<file path="config.mk">
export PLATFORM = ihp-sg13g2
export DESIGN_NAME = prog_clk_divider_flat
export DESIGN_NICKNAME = d
export VERILOG_FILES = /design/src/rtl/prog_div_pkg.sv /design/src/rtl/prog_clk_divider_if.sv /design/src/rtl/div_phase_counter.sv /design/src/rtl/prog_clk_divider.sv /design/src/flat_wrapper.sv
export SDC_FILE = /design/constraint.sdc
export NUM_CORES = 1
export LEC_CHECK = 0
export ABC_AREA = 0
export BUFFER_PORTS_ARGS = -buffer_cell sg13g2_buf_2
export CORE_MARGIN = 20
export CORE_UTILIZATION = 32
export DETAILED_ROUTE_END_ITERATION = 12
export PLACE_DENSITY = 0.46
export REMOVE_ABC_BUFFERS = 1
export SYNTH_ARGS = -nofsm -noshare
export SYNTH_HDL_FRONTEND = slang
export SYNTH_SLANG_ARGS = --single-unit
</file>
<file path="constraint.sdc">
create_clock -name clk -period 2.68 [get_ports clk]
set_clock_uncertainty 0.15 [all_clocks]
set_input_delay 0.268 -clock clk [delete_from_list [all_inputs] [get_ports clk]]
set_output_delay 0.268 -clock clk [all_outputs]
set_load 0.01 [all_outputs]
</file>
<file path="src/rtl/prog_div_pkg.sv">
// rtl/prog_div_pkg.sv - shared constants and helpers for the programmable clock divider
package prog_div_pkg;

   localparam int unsigned DIV_WIDTH_DEF = 8;
   localparam int unsigned DIV_DEFAULT   = 10;

   // Callers size-cast the 32-bit result down to WIDTH+1 bits.
   function automatic logic [31:0] half_ceil(input logic [31:0] n);
      return (n + 32'd1) >> 1;
   endfunction

   // Divisors 0 and 1 both mean "tick every enabled cycle".
   function automatic logic [31:0] clamp_div(input logic [31:0] n);
      return (n == 32'd0) ? 32'd1 : n;
   endfunction

endpackage

</file>
<file path="src/rtl/prog_clk_divider_if.sv">
// rtl/prog_clk_divider_if.sv - divisor load handshake and divider outputs
interface prog_clk_divider_if #(
   parameter int unsigned WIDTH = 8
);
   logic             en;
   logic [WIDTH-1:0] div_in;
   logic             div_valid;
   logic             div_ready;
   logic             tick;
   logic             clk_out;
   logic [WIDTH-1:0] cnt;
   logic [WIDTH-1:0] div_cur;

   modport master (
      output en, div_in, div_valid,
      input  div_ready, tick, clk_out, cnt, div_cur
   );

   modport slave (
      input  en, div_in, div_valid,
      output div_ready, tick, clk_out, cnt, div_cur
   );
endinterface

</file>
<file path="src/rtl/div_phase_counter.sv">
// rtl/div_phase_counter.sv - phase counter with enable, synchronous load and terminal compare
module div_phase_counter #(
   parameter int unsigned      WIDTH   = 8,
   parameter logic [WIDTH-1:0] RST_VAL = '0
) (
   input  logic             clk,
   input  logic             rst_n,
   input  logic             en_i,
   input  logic             load_i,
   input  logic [WIDTH-1:0] load_val_i,
   input  logic [WIDTH-1:0] div_cur_i,
   output logic [WIDTH-1:0] cnt_o,
   output logic [WIDTH-1:0] cnt_nxt_o,
   output logic             tc_o
);
   logic [WIDTH-1:0] cnt_q, cnt_d;

   // div_cur_i is never 0, so the subtraction cannot underflow.
   assign tc_o = (cnt_q == div_cur_i - WIDTH'(1));

   always_comb begin
      cnt_d = cnt_q;
      if (load_i) begin
         cnt_d = load_val_i;
      end else if (en_i) begin
         cnt_d = tc_o ? '0 : cnt_q + WIDTH'(1);
      end
   end

   always_ff @(posedge clk or negedge rst_n) begin
      if (!rst_n) begin
         cnt_q <= RST_VAL;
      end else begin
         cnt_q <= cnt_d;
      end
   end

   assign cnt_o     = cnt_q;
   assign cnt_nxt_o = cnt_d;

endmodule

</file>
<file path="src/rtl/prog_clk_divider.sv">
// rtl/prog_clk_divider.sv - runtime-programmable clock-enable divider with glitch-free divisor update
module prog_clk_divider
   import prog_div_pkg::*;
#(
   parameter int unsigned WIDTH       = DIV_WIDTH_DEF,
   parameter int unsigned DEFAULT_DIV = DIV_DEFAULT
) (
   input  logic               clk,
   input  logic               rst_n,
   prog_clk_divider_if.slave  bus
);
   localparam logic [WIDTH-1:0] RST_DIV = WIDTH'(DEFAULT_DIV);
   localparam logic [WIDTH-1:0] RST_CNT = WIDTH'(DEFAULT_DIV - 1);

   logic [WIDTH-1:0] div_cur_q, div_cur_d;
   logic [WIDTH-1:0] pend_val_q, pend_val_d;
   logic             pend_q, pend_d;
   logic             tick_q, tick_d;
   logic             clk_out_q, clk_out_d;

   logic             tc, wrap, accept, cnt_load;
   logic [WIDTH-1:0] cnt, cnt_nxt, acc_val, load_val;
   logic [WIDTH:0]   half_cur;

   assign accept   = bus.div_valid && !pend_q;
   assign acc_val  = WIDTH'(clamp_div(32'(bus.div_in)));
   assign wrap     = bus.en && tc;
   assign half_cur = (WIDTH+1)'(half_ceil(32'(div_cur_q)));

   div_phase_counter #(
      .WIDTH   (WIDTH),
      .RST_VAL (RST_CNT)
   ) u_cnt (
      .clk        (clk),
      .rst_n      (rst_n),
      .en_i       (bus.en),
      .load_i     (cnt_load),
      .load_val_i (load_val),
      .div_cur_i  (div_cur_q),
      .cnt_o      (cnt),
      .cnt_nxt_o  (cnt_nxt),
      .tc_o       (tc)
   );

   always_comb begin
      div_cur_d  = div_cur_q;
      pend_d     = pend_q;
      pend_val_d = pend_val_q;
      tick_d     = 1'b0;
      clk_out_d  = clk_out_q;
      cnt_load   = 1'b0;
      load_val   = '0;
      if (bus.en) begin
         tick_d    = wrap;
         clk_out_d = ({1'b0, cnt_nxt} < half_cur);
         // A new divisor only takes effect where the counter restarts at 0.
         if (wrap && pend_q) begin
            div_cur_d = pend_val_q;
            pend_d    = 1'b0;
         end else if (wrap && accept) begin
            div_cur_d = acc_val;
         end else if (accept) begin
            pend_d     = 1'b1;
            pend_val_d = acc_val;
         end
      end else if (pend_q) begin
         // Park at the last phase so the first enabled edge starts a clean period.
         div_cur_d = pend_val_q;
         pend_d    = 1'b0;
         cnt_load  = 1'b1;
         load_val  = pend_val_q - WIDTH'(1);
         clk_out_d = 1'b0;
      end else if (accept) begin
         pend_d     = 1'b1;
         pend_val_d = acc_val;
      end
   end

   always_ff @(posedge clk or negedge rst_n) begin
      if (!rst_n) begin
         div_cur_q  <= RST_DIV;
         pend_val_q <= '0;
         pend_q     <= 1'b0;
         tick_q     <= 1'b0;
         clk_out_q  <= 1'b0;
      end else begin
         div_cur_q  <= div_cur_d;
         pend_val_q <= pend_val_d;
         pend_q     <= pend_d;
         tick_q     <= tick_d;
         clk_out_q  <= clk_out_d;
      end
   end

   assign bus.div_ready = !pend_q;
   assign bus.tick      = tick_q;
   assign bus.clk_out   = clk_out_q;
   assign bus.cnt       = cnt;
   assign bus.div_cur   = div_cur_q;

endmodule

</file>
<file path="src/flat_wrapper.sv">
// flat-port wrapper written by rule: the top's interface ports become plain ports
module prog_clk_divider_flat import prog_div_pkg::*;
#(
   parameter int unsigned WIDTH       = DIV_WIDTH_DEF,
   parameter int unsigned DEFAULT_DIV = DIV_DEFAULT
)
  (clk, rst_n, bus_en, bus_div_in, bus_div_valid, bus_div_ready, bus_tick, bus_clk_out, bus_cnt, bus_div_cur);
  prog_clk_divider_if #(.WIDTH(WIDTH)) bus_i ();
  input  logic clk;
  input  logic rst_n;
  input wire logic [$bits(bus_i.en)-1:0] bus_en;
  input wire logic [$bits(bus_i.div_in)-1:0] bus_div_in;
  input wire logic [$bits(bus_i.div_valid)-1:0] bus_div_valid;
  output wire logic [$bits(bus_i.div_ready)-1:0] bus_div_ready;
  output wire logic [$bits(bus_i.tick)-1:0] bus_tick;
  output wire logic [$bits(bus_i.clk_out)-1:0] bus_clk_out;
  output wire logic [$bits(bus_i.cnt)-1:0] bus_cnt;
  output wire logic [$bits(bus_i.div_cur)-1:0] bus_div_cur;
  assign bus_i.en = bus_en;
  assign bus_i.div_in = bus_div_in;
  assign bus_i.div_valid = bus_div_valid;
  assign bus_div_ready = bus_i.div_ready;
  assign bus_tick = bus_i.tick;
  assign bus_clk_out = bus_i.clk_out;
  assign bus_cnt = bus_i.cnt;
  assign bus_div_cur = bus_i.div_cur;
  prog_clk_divider #(.WIDTH(WIDTH), .DEFAULT_DIV(DEFAULT_DIV)) u_core (.clk(clk), .rst_n(rst_n), .bus(bus_i));
endmodule
</file>
---- Word level (Yosys, flattened, before mapping) ----
Cells that the tools add are included.
word-level totals
  flip-flop bits (word level) ............. 27
  latch bits .............................. 0
  memory bits (writable) .................. 0
  ROM bits ................................ 0
  input port bits ......................... 12
  output and inout port bits .............. 19
  logic and storage cells ................. 54
  memories kept ........................... 0
operators by class
  add/sub/neg operators ................... 4
  $mul .................................... 0
  div/mod/pow operators ................... 0
  order comparisons ....................... 1
  eq/ne operators ......................... 7
  shift-type cells ........................ 0
  multiplexer cells ....................... 26
  bitwise operators ....................... 0
  reductions and logical operators ........ 10
operators by type and width
  kind                 number
  $mux 8               15
  $sub 8x1->8 const B  2
  $mux 1               11
  $add 8x1->9 const B  1
  $lt 8x9->1           1
  $add 8x1->8 const B  1
  $eq 8x8->1           1
  $logic_not 8->1      1
  $ne 2x2->1 const B   3
  $ne 3x1->1 const B   2
  $logic_and 1x1->1    4
  $reduce_and 2->1     2
  $ne 3x2->1 const B   1
  $reduce_and 3->1     1
  $reduce_bool 2->1    1
  $logic_not 1->1      1

---- Depth between registers and ports, before layout ----
Gate-level depths: netlist of run 1.
  word-level depth ........................ 7
  mapped depth ............................ 10
  gate-level depth less buffers ........... 9

---- Cells and area by module ----
From an unflattened synthesis of run 1, not the netlist that was laid out.
unflattened totals
  cells, all modules ...................... 235
  area, all modules ....................... 3436.3 µm²
by module, submodules not included
  module             times used  cells an instance  area an instance (µm²)  sequential area each (µm²)
  prog_clk_divider   1           148                2224.3                  930.8
  div_phase_counter  1           87                 1212.0                  391.9

---- Worst setup path after synthesis of run 1 ----
Ideal clock, no wire load.
  path type ............................... flip-flop to flip-flop
  from .................................... register u_core.div_cur_q[0] (netlist: u_core.bus.div_cur[0])
  to ...................................... register u_core.clk_out_q (netlist: u_core.bus.clk_out)
  setup time .............................. 0.129 ns
  arrival ................................. 1.683 ns
  data required time ...................... 2.401 ns
  path slack .............................. 0.717 ns
  stages on the path, launching flop included .. 11
  buffers on the path ..................... 1
  period minus slack after synthesis ...... 1.963 ns
  cell sequence ........................... dfrbpq_1 -> nand2b_1 -> nor4_2 -> mux2_1 -> a221oi_1 -> buf_4 -> a221oi_1 -> or3_1 -> a221oi_1 -> nand4_1 -> o21ai_1
on the way
  cells in the longest elaborated chain, start to end .. 7
  elaborated cells on any way between the ends .. 8
  classes of those cells .................. add/sub: 2; order compare: 1; eq/ne: 1; mux: 4
ends and longest elaborated chain
  what                    line                     text
  from (decl)             prog_clk_divider.sv:15   logic [WIDTH-1:0] div_cur_q, div_cur_d;
  from (signal assigned)  prog_clk_divider.sv:87   div_cur_q <= div_cur_d;
  $sub 8x1->8             div_phase_counter.sv:19  assign tc_o = (cnt_q == div_cur_i - WIDTH'(1));
  $eq 8x8->1              div_phase_counter.sv:19
  $mux 8                  div_phase_counter.sv:26  cnt_d = tc_o ? '0 : cnt_q + WIDTH'(1);
  $mux 8                  div_phase_counter.sv:25  end else if (en_i) begin
  $mux 8                  div_phase_counter.sv:23  if (load_i) begin
  $lt 8x9->1 (*)          prog_clk_divider.sv:55   clk_out_d = ({1'b0, cnt_nxt} < half_cur);
  $mux 1 (*)              prog_clk_divider.sv:53   if (bus.en) begin
  to (signal assigned)    prog_clk_divider.sv:91   clk_out_q <= clk_out_d;
  to (decl)               prog_clk_divider.sv:19   logic clk_out_q, clk_out_d;
Mark *: on every way between the ends. The rest lies on a longest branch, timed or not.
A chain may end at the register's enable or synchronous reset.

---- Final worst setup path of run 1 ----
  from .................................... register u_core.div_cur_q[1] (netlist: u_core.bus.div_cur[1])
  to ...................................... register u_core.clk_out_q (netlist: u_core.bus.clk_out)
Same word-level chain as after synthesis.

==> results of run 1 <==
## layer usage
layer | global-route usage (%) | vias up | part of all wire (%)
Metal1 | - | 996 | -
Metal4 | 0 | 0 | 0.77
Metal3 | 9.89 | 19 | 50
Metal5 | 0 | - | 0
Metal2 | 12.6 | 921 | 50
## cell families after synthesis
group           Yosys count  share of synthesized area [%]
mux                      23                           11.4
flops                    27                           36.1
buf+inv                  27                           5.21
simple gates            106                           27.1
xor+xnor                 11                           4.36
compound gates           55                           15.8
## layout make-up
cell class                      instances  area [um2]  share of cell area (%)
Inverter                               18        98.0                    2.43
Multi-Input combinational cell        195        2150                    53.2
Timing Repair Buffer                   46         390                    9.67
Clock inverter                          1        5.44                   0.135
Clock buffer                            5        72.6                    1.80
Sequential cell                        27        1320                    32.8
## power by group through the flow
stage	Sequential, mW	Clock, mW	Combinational, mW
final	0.833	0.165	0.719
after global routing	0.849	0.184	0.804
after CTS	0.833	0.168	0.726
after detailed placement	0.839	0	0.722
after global placement	0.841	0	0.729
after floorplan	0.836	0	0.460
## Yosys cell counts, types with 2 or more instances
master,count
a21o_1,5
a21oi_1,13
a221oi_1,9
a22oi_1,3
and2_1,5
and3_1,3
and4_1,2
buf_1,5
buf_2,2
dfrbpq_1,27
inv_1,18
mux2_1,23
nand2_1,21
nand2b_1,12
nand3_1,10
nand3b_1,5
nand4_1,3
nor2_1,18
nor2b_1,5
nor3_1,8
nor4_1,3
o21ai_1,24
or3_1,5
or4_1,2
xnor2_1,6
xor2_1,5
## how the worst max path moves through the flow
stage	slack (ns)	cells past startpoint	from	endpoint
CTS	0.47	10	u_core.bus.div_cur[1]$_DFFE_PN1P_	u_core.bus.clk_out$_DFFE_PN0P_
floorplan	0.35	9	u_core.bus.div_cur[0]$_DFFE_PN0P_	u_core.bus.div_cur[1]$_DFFE_PN1P_
global route	0.28	10	u_core.bus.div_cur[1]$_DFFE_PN1P_	u_core.bus.clk_out$_DFFE_PN0P_
detailed placement	0.48	10	u_core.bus.div_cur[1]$_DFFE_PN1P_	u_core.bus.clk_out$_DFFE_PN0P_
global placement	0.56	10	u_core.bus.div_cur[1]$_DFFE_PN1P_	u_core.bus.clk_out$_DFFE_PN0P_
finish	0.42	10	u_core.bus.div_cur[1]$_DFFE_PN1P_	u_core.bus.clk_out$_DFFE_PN0P_
## per-stage QoR
step                      worst slack, ns  util, %  instances
after CTS                           0.467     37.1        292
after floorplan                     0.350        -        240
after global placement              0.556     36.4        286
after detailed placement            0.479     36.4        286
after global routing                0.277     37.1        292
final                               0.424     37.1        292
## flip-flops by register name (all words and copies together) (netlist names)
name / flops
u_core.pend_val_q: 8
u_core.bus.tick: 1
u_core.pend_q: 1
u_core.bus.clk_out: 1
u_core.u_cnt.cnt_o: 8
u_core.bus.div_cur: 8
## worst max-delay path, delay by kind of cell, from the launching register on
kind | cells | cell delay, ns
compound gates | 4 | 0.68
buf+inv | 1 | 0.22
flops | 1 | 0.24
mux | 1 | 0.21
simple gates | 4 | 0.65
==> flow_summary_export.csv, run 1 <==
group,metric,value,unit
drt,metal4WireLength,66,um
timing,finalMaxSlewViolations,0,
logic_synthesis,synth_top_area_share,36.1,%
drt,dr.pass1.iters,4,
drt,metal3_length,4220,um
layout,antenna_cells,0,
layout,layout.nets,305,
drt,wl_metal2,4230,um
die,rows,27,
power_and_ir_drop,peakVddDrop,3.06,mV
critical_path,crit_path_cell_trace,"nand2b_1 -> nor4_2 -> mux2_1 -> a221oi_1 -> buf_1 -> a221oi_1 -> or3_1 -> a221oi_1 -> nand4_1 -> o21ai_1",
critical_path,cpPeakStageDelay,0.25,ns
global_route,grt_pass1_vias,2079,
clock_network,cts_tree,"done",
logic_synthesis,syn-cell-area,0.00366,mm2
critical_path,worst_ep_arrival_time,2.19,ns
place,gp_congestion,0.493,
timing,rsz0062_at_grt,"false",
clock_network,htree_levels,2,
critical_path,worstSetupEndpointType,"flop",
global_route,grt_max_degree,9,
timing,drv_fanout,0,
timing,slew-limit-headroom,86.2,%
global_route,grt_overflow,0,
logic_synthesis,synth_top_cell_by_area,"dfrbpq_1",
critical_path,worstPathMaxFanout,8,
timing,hold_viol,0,
critical_path,r2r_end,"u_core.bus.clk_out$_DFFE_PN0P_",
logic_synthesis,ys_seq_elements,27,
critical_path,slowest_stage,"a221oi_1",
die,die-width,147,um
layout,drive_gt1_share,13.7,%
logic_synthesis,synth_ff_type,"dfrbpq_1",
drt,remaining_drc_errors,0,
timing,tightest_slew,0.347,ns
global_route,grt_pass1_wl,13500,um
drt,vias,1936,
power_and_ir_drop,internal-power,1.11,mW
clock_network,post-cts-setup-buffers,0,
clock_network,cts_num_sinks,27,
power_and_ir_drop,seq_power_share,48.5,%
power_and_ir_drop,power_switching,0.604,mW
flow_run,drv_cap,0,
status,status,"completed",
clock_network,path_clk_slew,0.06,ns
logic_synthesis,synth_cells,249,
critical_path,r2r_setup_slack,0.42,ns
timing,whs,0.0889,ns
layout,fillers,742,
critical_path,crit_type,"flop to flop",
hold_path,hold_path_class,"input port to async pin",
critical_path,crit_required,2.61,ns
clock_network,cts_resized,0,
drt,drtAntennaViolNets,0,
clock_network,clock_path_buffers,2,
drt,wl,8520,um
timing,finalSetupViolations,0,
critical_path,r2r-start,"u_core.bus.div_cur[1]$_DFFE_PN1P_",
die,nWellTaps,0,
layout,area_growth,10.3,%
die,die_area,0.0216,mm2
power_and_ir_drop,p_clk_share,9.6,%
place,dpl_cell_area,0.00396,mm2
timing,max_freq,443,MHz
clock_network,insertion_delay,0.20,ns
critical_path,worst_setup_path_start_kind,"flop",
logic_synthesis,seq_area_frac_synth,36.1,%
place,io_buffers,30,
clock_network,cts_buffers,5,
power_and_ir_drop,powerDensity,426,mW/mm2
drt,viasPerCell,6.63,
timing,fin_tns_setup,0,ns
critical_path,cpMostUsedCell,"a221oi_1",
critical_path,reg2regPathDepth,10,
power_and_ir_drop,p_sw_share,35.2,%
drt,drtIter0Drc,74,
logic_synthesis,yosysWarnings,1,
drt,wl_per_cell,29.2,um
place,hpwl,6920,um
die,ioPinCount,31,
layout,fin_area,0.00404,mm2
die,core-area,0.0109,mm2
layout,final_common_cell,"buf_2",
timing,fin_crit_sh,84.2,%
global_route,antenna_found_initial,0,
power_and_ir_drop,p_total,1.72,mW
layout,layout_common_cells,"buf_2, dfrbpq_1, o21ai_1",
die,initial_core_util,33.7,%
timing,period_minus_slack,2.26,ns
clock_network,cts_root_buf,"buf_4",
power_and_ir_drop,combPwrFrac,41.9,%
global_route,grt.total_usage,5.55,%
power_and_ir_drop,p_leak,434,nW
logic_synthesis,synth.area.top_cells,"dfrbpq_1, mux2_1, o21ai_1",
logic_synthesis,synth.distinct_cells,33,
logic_synthesis,synth.avg_cell_area,14.7,um2
die,die_h,147,um
clock_network,hold_buffers,0,
Power figures use the tool's default switching activity.
==> run 2: changes to the inputs <==
--- a/config.mk
+++ b/config.mk
@@ -10,7 +10,7 @@
 export CORE_MARGIN = 20
 export CORE_UTILIZATION = 32
 export DETAILED_ROUTE_END_ITERATION = 12
-export PLACE_DENSITY = 0.46
+export PLACE_DENSITY = 0.48
 export REMOVE_ABC_BUFFERS = 1
 export SYNTH_ARGS = -nofsm -noshare
 export SYNTH_HDL_FRONTEND = slang
==> constraint.sdc (replaced) <==
create_clock -name clk -period 1.82 [get_ports clk]
set_clock_uncertainty 0.15 [all_clocks]
set_input_delay 0.182 -clock clk [delete_from_list [all_inputs] [get_ports clk]]
set_output_delay 0.182 -clock clk [all_outputs]
set_load 0.01 [all_outputs]
==> run 2 against run 1 <==
Against the previous run: the run now ends with negative setup slack unresolved; highest routed layer unchanged; global-route usage increased by 0.28 points; cell area up 17%; non-clock buffer count is 76 higher; maximum frequency up 11%; sequential share of layout area fell by 4.6 points; worst hold slack lost 0.051 ns; power rose by 62%; setup slack lost 0.64 ns; wire length increased by 8.0%; sequential power grew 38%; first-iteration DRC count increased by 81%; largest cell class unchanged; flip-flop and latch count unchanged.
==> flow_summary_export.csv, run 2 (synthesis results as in run 1) <==
group,metric,value,unit
timing,fin_crit_sh,112,%
global_route,antenna_found_initial,0,
status,violations,"negative setup slack",
critical_path,worstPathMaxFanout,8,
critical_path,crit_required,1.74,ns
timing,slew-limit-headroom,90.0,%
critical_path,worst_ep_arrival_time,1.95,ns
layout,layout_common_cells,"buf_1, buf_2, dfrbpq_1",
power_and_ir_drop,peakVddDrop,3.50,mV
critical_path,r2r_setup_slack,-0.22,ns
power_and_ir_drop,seq_power_share,41.4,%
layout,antenna_cells,0,
critical_path,r2r_end,"u_core.bus.clk_out$_DFFE_PN0P_",
drt,viasPerCell,5.92,
die,nWellTaps,0,
status,status,"complete, but fails checks",
critical_path,reg2regPathDepth,12,
place,placed_cells,350,
timing,hold_viol,0,
layout,area_growth,28.5,%
drt,drtIter0Drc,134,
drt,wl_per_cell,25.0,um
power_and_ir_drop,internal-power,1.81,mW
power_and_ir_drop,combPwrFrac,50.2,%
die,initial_core_util,33.7,%
clock_network,insertion_delay,0.20,ns
die,die-width,147,um
critical_path,cpMostUsedCell,"a221oi_1",
timing,whs,0.0376,ns
clock_network,htree_levels,2,
layout,layout.nets,381,
clock_network,cts_root_buf,"buf_4",
critical_path,worstSetupEndpointType,"flop",
die,rows,27,
power_and_ir_drop,p_leak,404,nW
hold_path,holdPathStages,2,
place,io_buffers,30,
global_route,grt_max_degree,9,
timing,fin_tns_setup,-2.21,ns
critical_path,crit_type,"flop to flop",
power_and_ir_drop,p_sw_share,34.9,%
power_and_ir_drop,p_clk_share,8.4,%
critical_path,crit_path_cell_trace,"nand2b_1 -> nor4_2 -> mux2_1 -> a221oi_1 -> buf_2 -> buf_2 -> and2_2 -> o21ai_1 -> a221oi_1 -> buf_1 -> a221oi_1 -> o21ai_1",
timing,tightest_slew,0.250,ns
clock_network,clock_path_buffers,2,
layout,fillers,711,
timing,setup_slack,-0.218,ns
clock_network,cts_num_sinks,27,
timing,finalMaxSlewViolations,0,
global_route,grt_pass1_wl,14300,um
timing,rsz0062_at_grt,"true",
global_route,grt_pass1_vias,2248,
power_and_ir_drop,powerDensity,592,mW/mm2
drt,dr.pass1.iters,4,
timing,max_freq,491,MHz
layout,drive_gt1_share,16.8,%
power_and_ir_drop,p_total,2.78,mW
critical_path,r2r-start,"u_core.bus.div_cur[0]$_DFFE_PN0P_",
flow_run,drv_cap,0,
drt,vias,2178,
timing,drv_fanout,0,
timing,finalSetupViolations,17,
drt,remaining_drc_errors,0,
critical_path,worst_setup_path_start_kind,"flop",
layout,final_cells,368,
hold_path,min_delay_worst_endpoint,"u_core.pend_val_q[5]$_DFFE_PN0P_",
layout,final_common_cell,"buf_1",
critical_path,cpPeakStageDelay,0.20,ns
place,hpwl,7630,um
clock_network,cts_tree,"done",
drt,drtAntennaViolNets,0,
die,die_h,147,um
global_route,grt.total_usage,5.84,%
hold_path,hold_path_class,"input port to flop",
die,ioPinCount,31,
drt,wl,9210,um
clock_network,path_clk_slew,0.05,ns
timing,period_minus_slack,2.04,ns
power_and_ir_drop,power_switching,0.972,mW
die,core-area,0.0109,mm2
clock_network,cts_buffers,5,
critical_path,slowest_stage,"nor4_2",
place,gp_congestion,0.494,
hold_path,min-delay-start,"bus_div_in[5]",
clock_network,hold_buffers,0,
die,die_area,0.0216,mm2
global_route,grt_overflow,0,
## run 2: changes by cell type in the layout (fill, tap and decap cells not counted), sizes merged
cell,change
buf,+76
## run 2: power groups by stage
stage	combinational (mW)	clock [mW]	sequential, mW
2_1_floorplan	0.677	0	1.23
3_3_place_gp	1.36	0	1.16
3_5_place_dp	1.36	0	1.16
4_1_cts	1.38	0.245	1.15
5_1_grt	1.54	0.267	1.17
6_report	1.40	0.234	1.15
## run 2: worst max path at each step
stage,start,cells after the start,slack (ns),to
detailed placement,u_core.bus.div_cur[3]$_DFFE_PN1P_,11,-0.17,u_core.bus.clk_out$_DFFE_PN0P_
CTS,u_core.bus.div_cur[0]$_DFFE_PN0P_,11,-0.14,u_core.bus.clk_out$_DFFE_PN0P_
floorplan,u_core.bus.div_cur[0]$_DFFE_PN0P_,9,-0.51,u_core.bus.div_cur[1]$_DFFE_PN1P_
global route,u_core.bus.div_cur[0]$_DFFE_PN0P_,11,-0.32,u_core.bus.clk_out$_DFFE_PN0P_
global placement,u_core.bus.div_cur[5]$_DFFE_PN0P_,11,-0.15,u_core.bus.clk_out$_DFFE_PN0P_
finish,u_core.bus.div_cur[0]$_DFFE_PN0P_,12,-0.22,u_core.bus.clk_out$_DFFE_PN0P_
## run 2: final cells by class
cell class / instances / area [um2] / area share, %
Timing Repair Buffer: 122 / 1020 / 21.7
Clock inverter: 1 / 5.44 / 0.116
Clock buffer: 5 / 72.6 / 1.54
Sequential cell: 27 / 1320 / 28.2
Multi-Input combinational cell: 195 / 2180 / 46.4
Inverter: 18 / 98.0 / 2.08
## run 2: what timing repair did
item | CTS | global route
endpoints found under the setup margin | 17 | 18
resized for setup | 5 | 8
gates cloned | 0 | 0
setup buffers | 7 | 5
hold endpoints to repair | 0 | 0
pin swaps | 7 | 9
## run 2: worst max-delay path: cells and delay by family, from the launching register on
family	cells	cell delay (ns)
AOI/OAI and AO/OA	5	0.55
and+or+nand+nor	3	0.44
muxes	1	0.20
DFF	1	0.18
buffers and inverters	3	0.38
## run 2: metrics by stage
step	worst slack (ns)	instance area [um2]	util, %
global route	-0.321	4700	43.2
finish	-0.218	4700	43.2
detailed placement	-0.173	4500	41.3
floorplan	-0.510	3570	-
global placement	-0.151	4500	41.3
CTS	-0.136	4640	42.7
## run 2: routing by layer
layer | global-route usage [%] | vias to the layer above | wire [um]
Metal1 | - | 1146 | -
Metal2 | 13.9 | 993 | 4690
Metal3 | 9.92 | 39 | 4290
Metal4 | 0 | 0 | 224
Metal5 | 0 | - | 0
==> run 3: changes to the inputs <==
==> constraint.sdc (replaced) <==
create_clock -name clk -period 1.82 [get_ports clk]
set_clock_uncertainty 0.15 [all_clocks]
set_input_delay 0.364 -clock clk [delete_from_list [all_inputs] [get_ports clk]]
set_output_delay 0.364 -clock clk [all_outputs]
set_load 0.01 [all_outputs]
==> run 3 against run 2 <==
Against the previous run: the flow still finishes with violations (negative setup slack); sequential share of layout area is essentially flat; setup slack gained 0.030 ns; first-iteration DRC count grew 28%; utilization is essentially flat; combinational power is essentially flat; flip-flop and latch count is the same; die area is the same.
==> flow_summary_export.csv, run 3 (synthesis results as in run 1) <==
group,metric,value,unit
status,status,"complete, but fails checks",
status,violations,"negative setup slack",
drt,viasPerCell,5.96,
critical_path,crit_required,1.74,ns
die,die-width,147,um
place,hpwl,7630,um
global_route,grt_overflow,0,
clock_network,path_clk_slew,0.05,ns
timing,whs,0.200,ns
clock_network,cts_buffers,5,
drt,dr.pass1.iters,5,
die,nWellTaps,0,
timing,fin_crit_sh,110,%
clock_network,cts_root_buf,"buf_4",
layout,final_common_cell,"buf_1",
critical_path,reg2regPathDepth,12,
critical_path,worst_ep_arrival_time,1.93,ns
die,rows,27,
timing,max_freq,498,MHz
die,die_area,0.0216,mm2
clock_network,clock_path_buffers,2,
critical_path,worst_setup_path_start_kind,"flop",
critical_path,worstPathMaxFanout,8,
critical_path,worstSetupEndpointType,"flop",
global_route,grt.total_usage,5.83,%
layout,fillers,722,
timing,drv_fanout,0,
global_route,antenna_found_initial,0,
timing,slew-limit-headroom,90.3,%
timing,rsz0062_at_grt,"true",
clock_network,insertion_delay,0.20,ns
drt,remaining_drc_errors,0,
clock_network,cts_tree,"done",
critical_path,crit_type,"flop to flop",
timing,period_minus_slack,2.01,ns
power_and_ir_drop,powerDensity,590,mW/mm2
layout,drive_gt1_share,14.9,%
place,gp_congestion,0.494,
flow_run,drv_cap,0,
hold_path,hold_path_class,"flop to flop",
timing,hold_viol,0,
power_and_ir_drop,p_leak,401,nW
drt,wl_per_cell,24.8,um
global_route,grt_max_degree,9,
drt,vias,2198,
layout,layout_common_cells,"buf_1, buf_2, dfrbpq_1",
die,core-area,0.0109,mm2
timing,fin_tns_setup,-1.96,ns
layout,antenna_cells,0,
hold_path,holdPathStages,1,
layout,area_growth,28.4,%
power_and_ir_drop,peakVddDrop,5.61,mV
drt,wl,9160,um
global_route,grt_pass1_vias,2236,
die,ioPinCount,31,
die,die_h,147,um
global_route,grt_pass1_wl,14100,um
die,initial_core_util,33.7,%
timing,setup_slack,-0.189,ns
drt,drtAntennaViolNets,0,
clock_network,htree_levels,2,
power_and_ir_drop,p_total,2.77,mW
drt,drtIter0Drc,171,
place,io_buffers,30,
clock_network,cts_num_sinks,27,
layout,layout.nets,382,
timing,tightest_slew,0.242,ns
timing,finalMaxSlewViolations,0,
timing,finalSetupViolations,17,
==> run 3: cell count changes in the layout (fill, tap and decap cells not counted), sizes merged <==
| cell | change |
|---|---|
| buf | +1 |
==> run 3: repair_timing <==
action / 4_1_cts / 5_1_grt
pin swaps: 10 / 8
hold buffers: 0 / 0
setup buffers: 3 / 3
endpoints found under the hold margin: 0 / 0
endpoints found under the setup margin: 17 / 18
gates resized for setup: 6 / 3
==> run 3: path summary, 6_finish.rpt <==
check | from | slack (ns) | endpoint
max in group asynchronous | rst_n | 0.96 | u_core.bus.div_cur[5]$_DFFE_PN0P_
setup / recovery | u_core.bus.div_cur[3]$_DFFE_PN1P_ | -0.19 | u_core.bus.clk_out$_DFFE_PN0P_
setup reg to reg | u_core.bus.div_cur[3]$_DFFE_PN1P_ | -0.19 | u_core.bus.clk_out$_DFFE_PN0P_
hold / removal | u_core.pend_val_q[7]$_DFFE_PN0P_ | 0.20 | u_core.pend_val_q[7]$_DFFE_PN0P_
hold reg to reg | u_core.pend_val_q[7]$_DFFE_PN0P_ | 0.20 | u_core.pend_val_q[7]$_DFFE_PN0P_
min in group asynchronous | rst_n | 0.26 | u_core.bus.div_cur[2]$_DFFE_PN0P_
==> run 3: power by group <==
group / switching [mW] / internal, mW
Clock: 0.134 / 0.104
Combinational: 0.724 / 0.654
Sequential: 0.0957 / 1.06
==> run 3: worst max-delay path, cell delays in order, from the launching register on <==
cell,delay [ns]
dfrbpq_2,0.21
nand2b_1,0.10
nor4_2,0.20
mux2_1,0.20
a221oi_1,0.14
buf_2,0.12
buf_8,0.08
a221oi_1,0.07
or3_1,0.17
a221oi_1,0.19
buf_1,0.12
a221oi_1,0.07
o21ai_1,0.06
==> run 3: layout make-up <==
class	instances	area, um2	area share, %
inverters	18	98.0	2.08
clock inverters	1	5.44	0.116
multi-input cells	195	2160	45.9
repair buffers	123	1040	22.2
flip-flops and latches	27	1330	28.2
clock buffers	5	72.6	1.54
==> run 3: stage by stage <==
step | instance area (um2) | worst slack (ns) | util (%) | std cells
6_report | 4700 | -0.189 | 43.2 | 369
5_1_grt | 4700 | -0.293 | 43.2 | 369
4_1_cts | 4670 | -0.137 | 43.0 | 366
3_5_place_dp | 4540 | -0.187 | 41.8 | 357
3_3_place_gp | 4540 | -0.167 | 41.8 | 357
2_1_floorplan | 3570 | -0.510 | - | 240
==> run 3: metal layers <==
layer   vias up  track usage, %  routed length (um)  part of all wire (%)
Metal4        0           0.129                 383                   4.2
Metal1     1146               -                   -                     -
Metal3       53            9.65                4220                    46
Metal2      999            14.1                4560                    50
Metal5        -               0                   0                     0
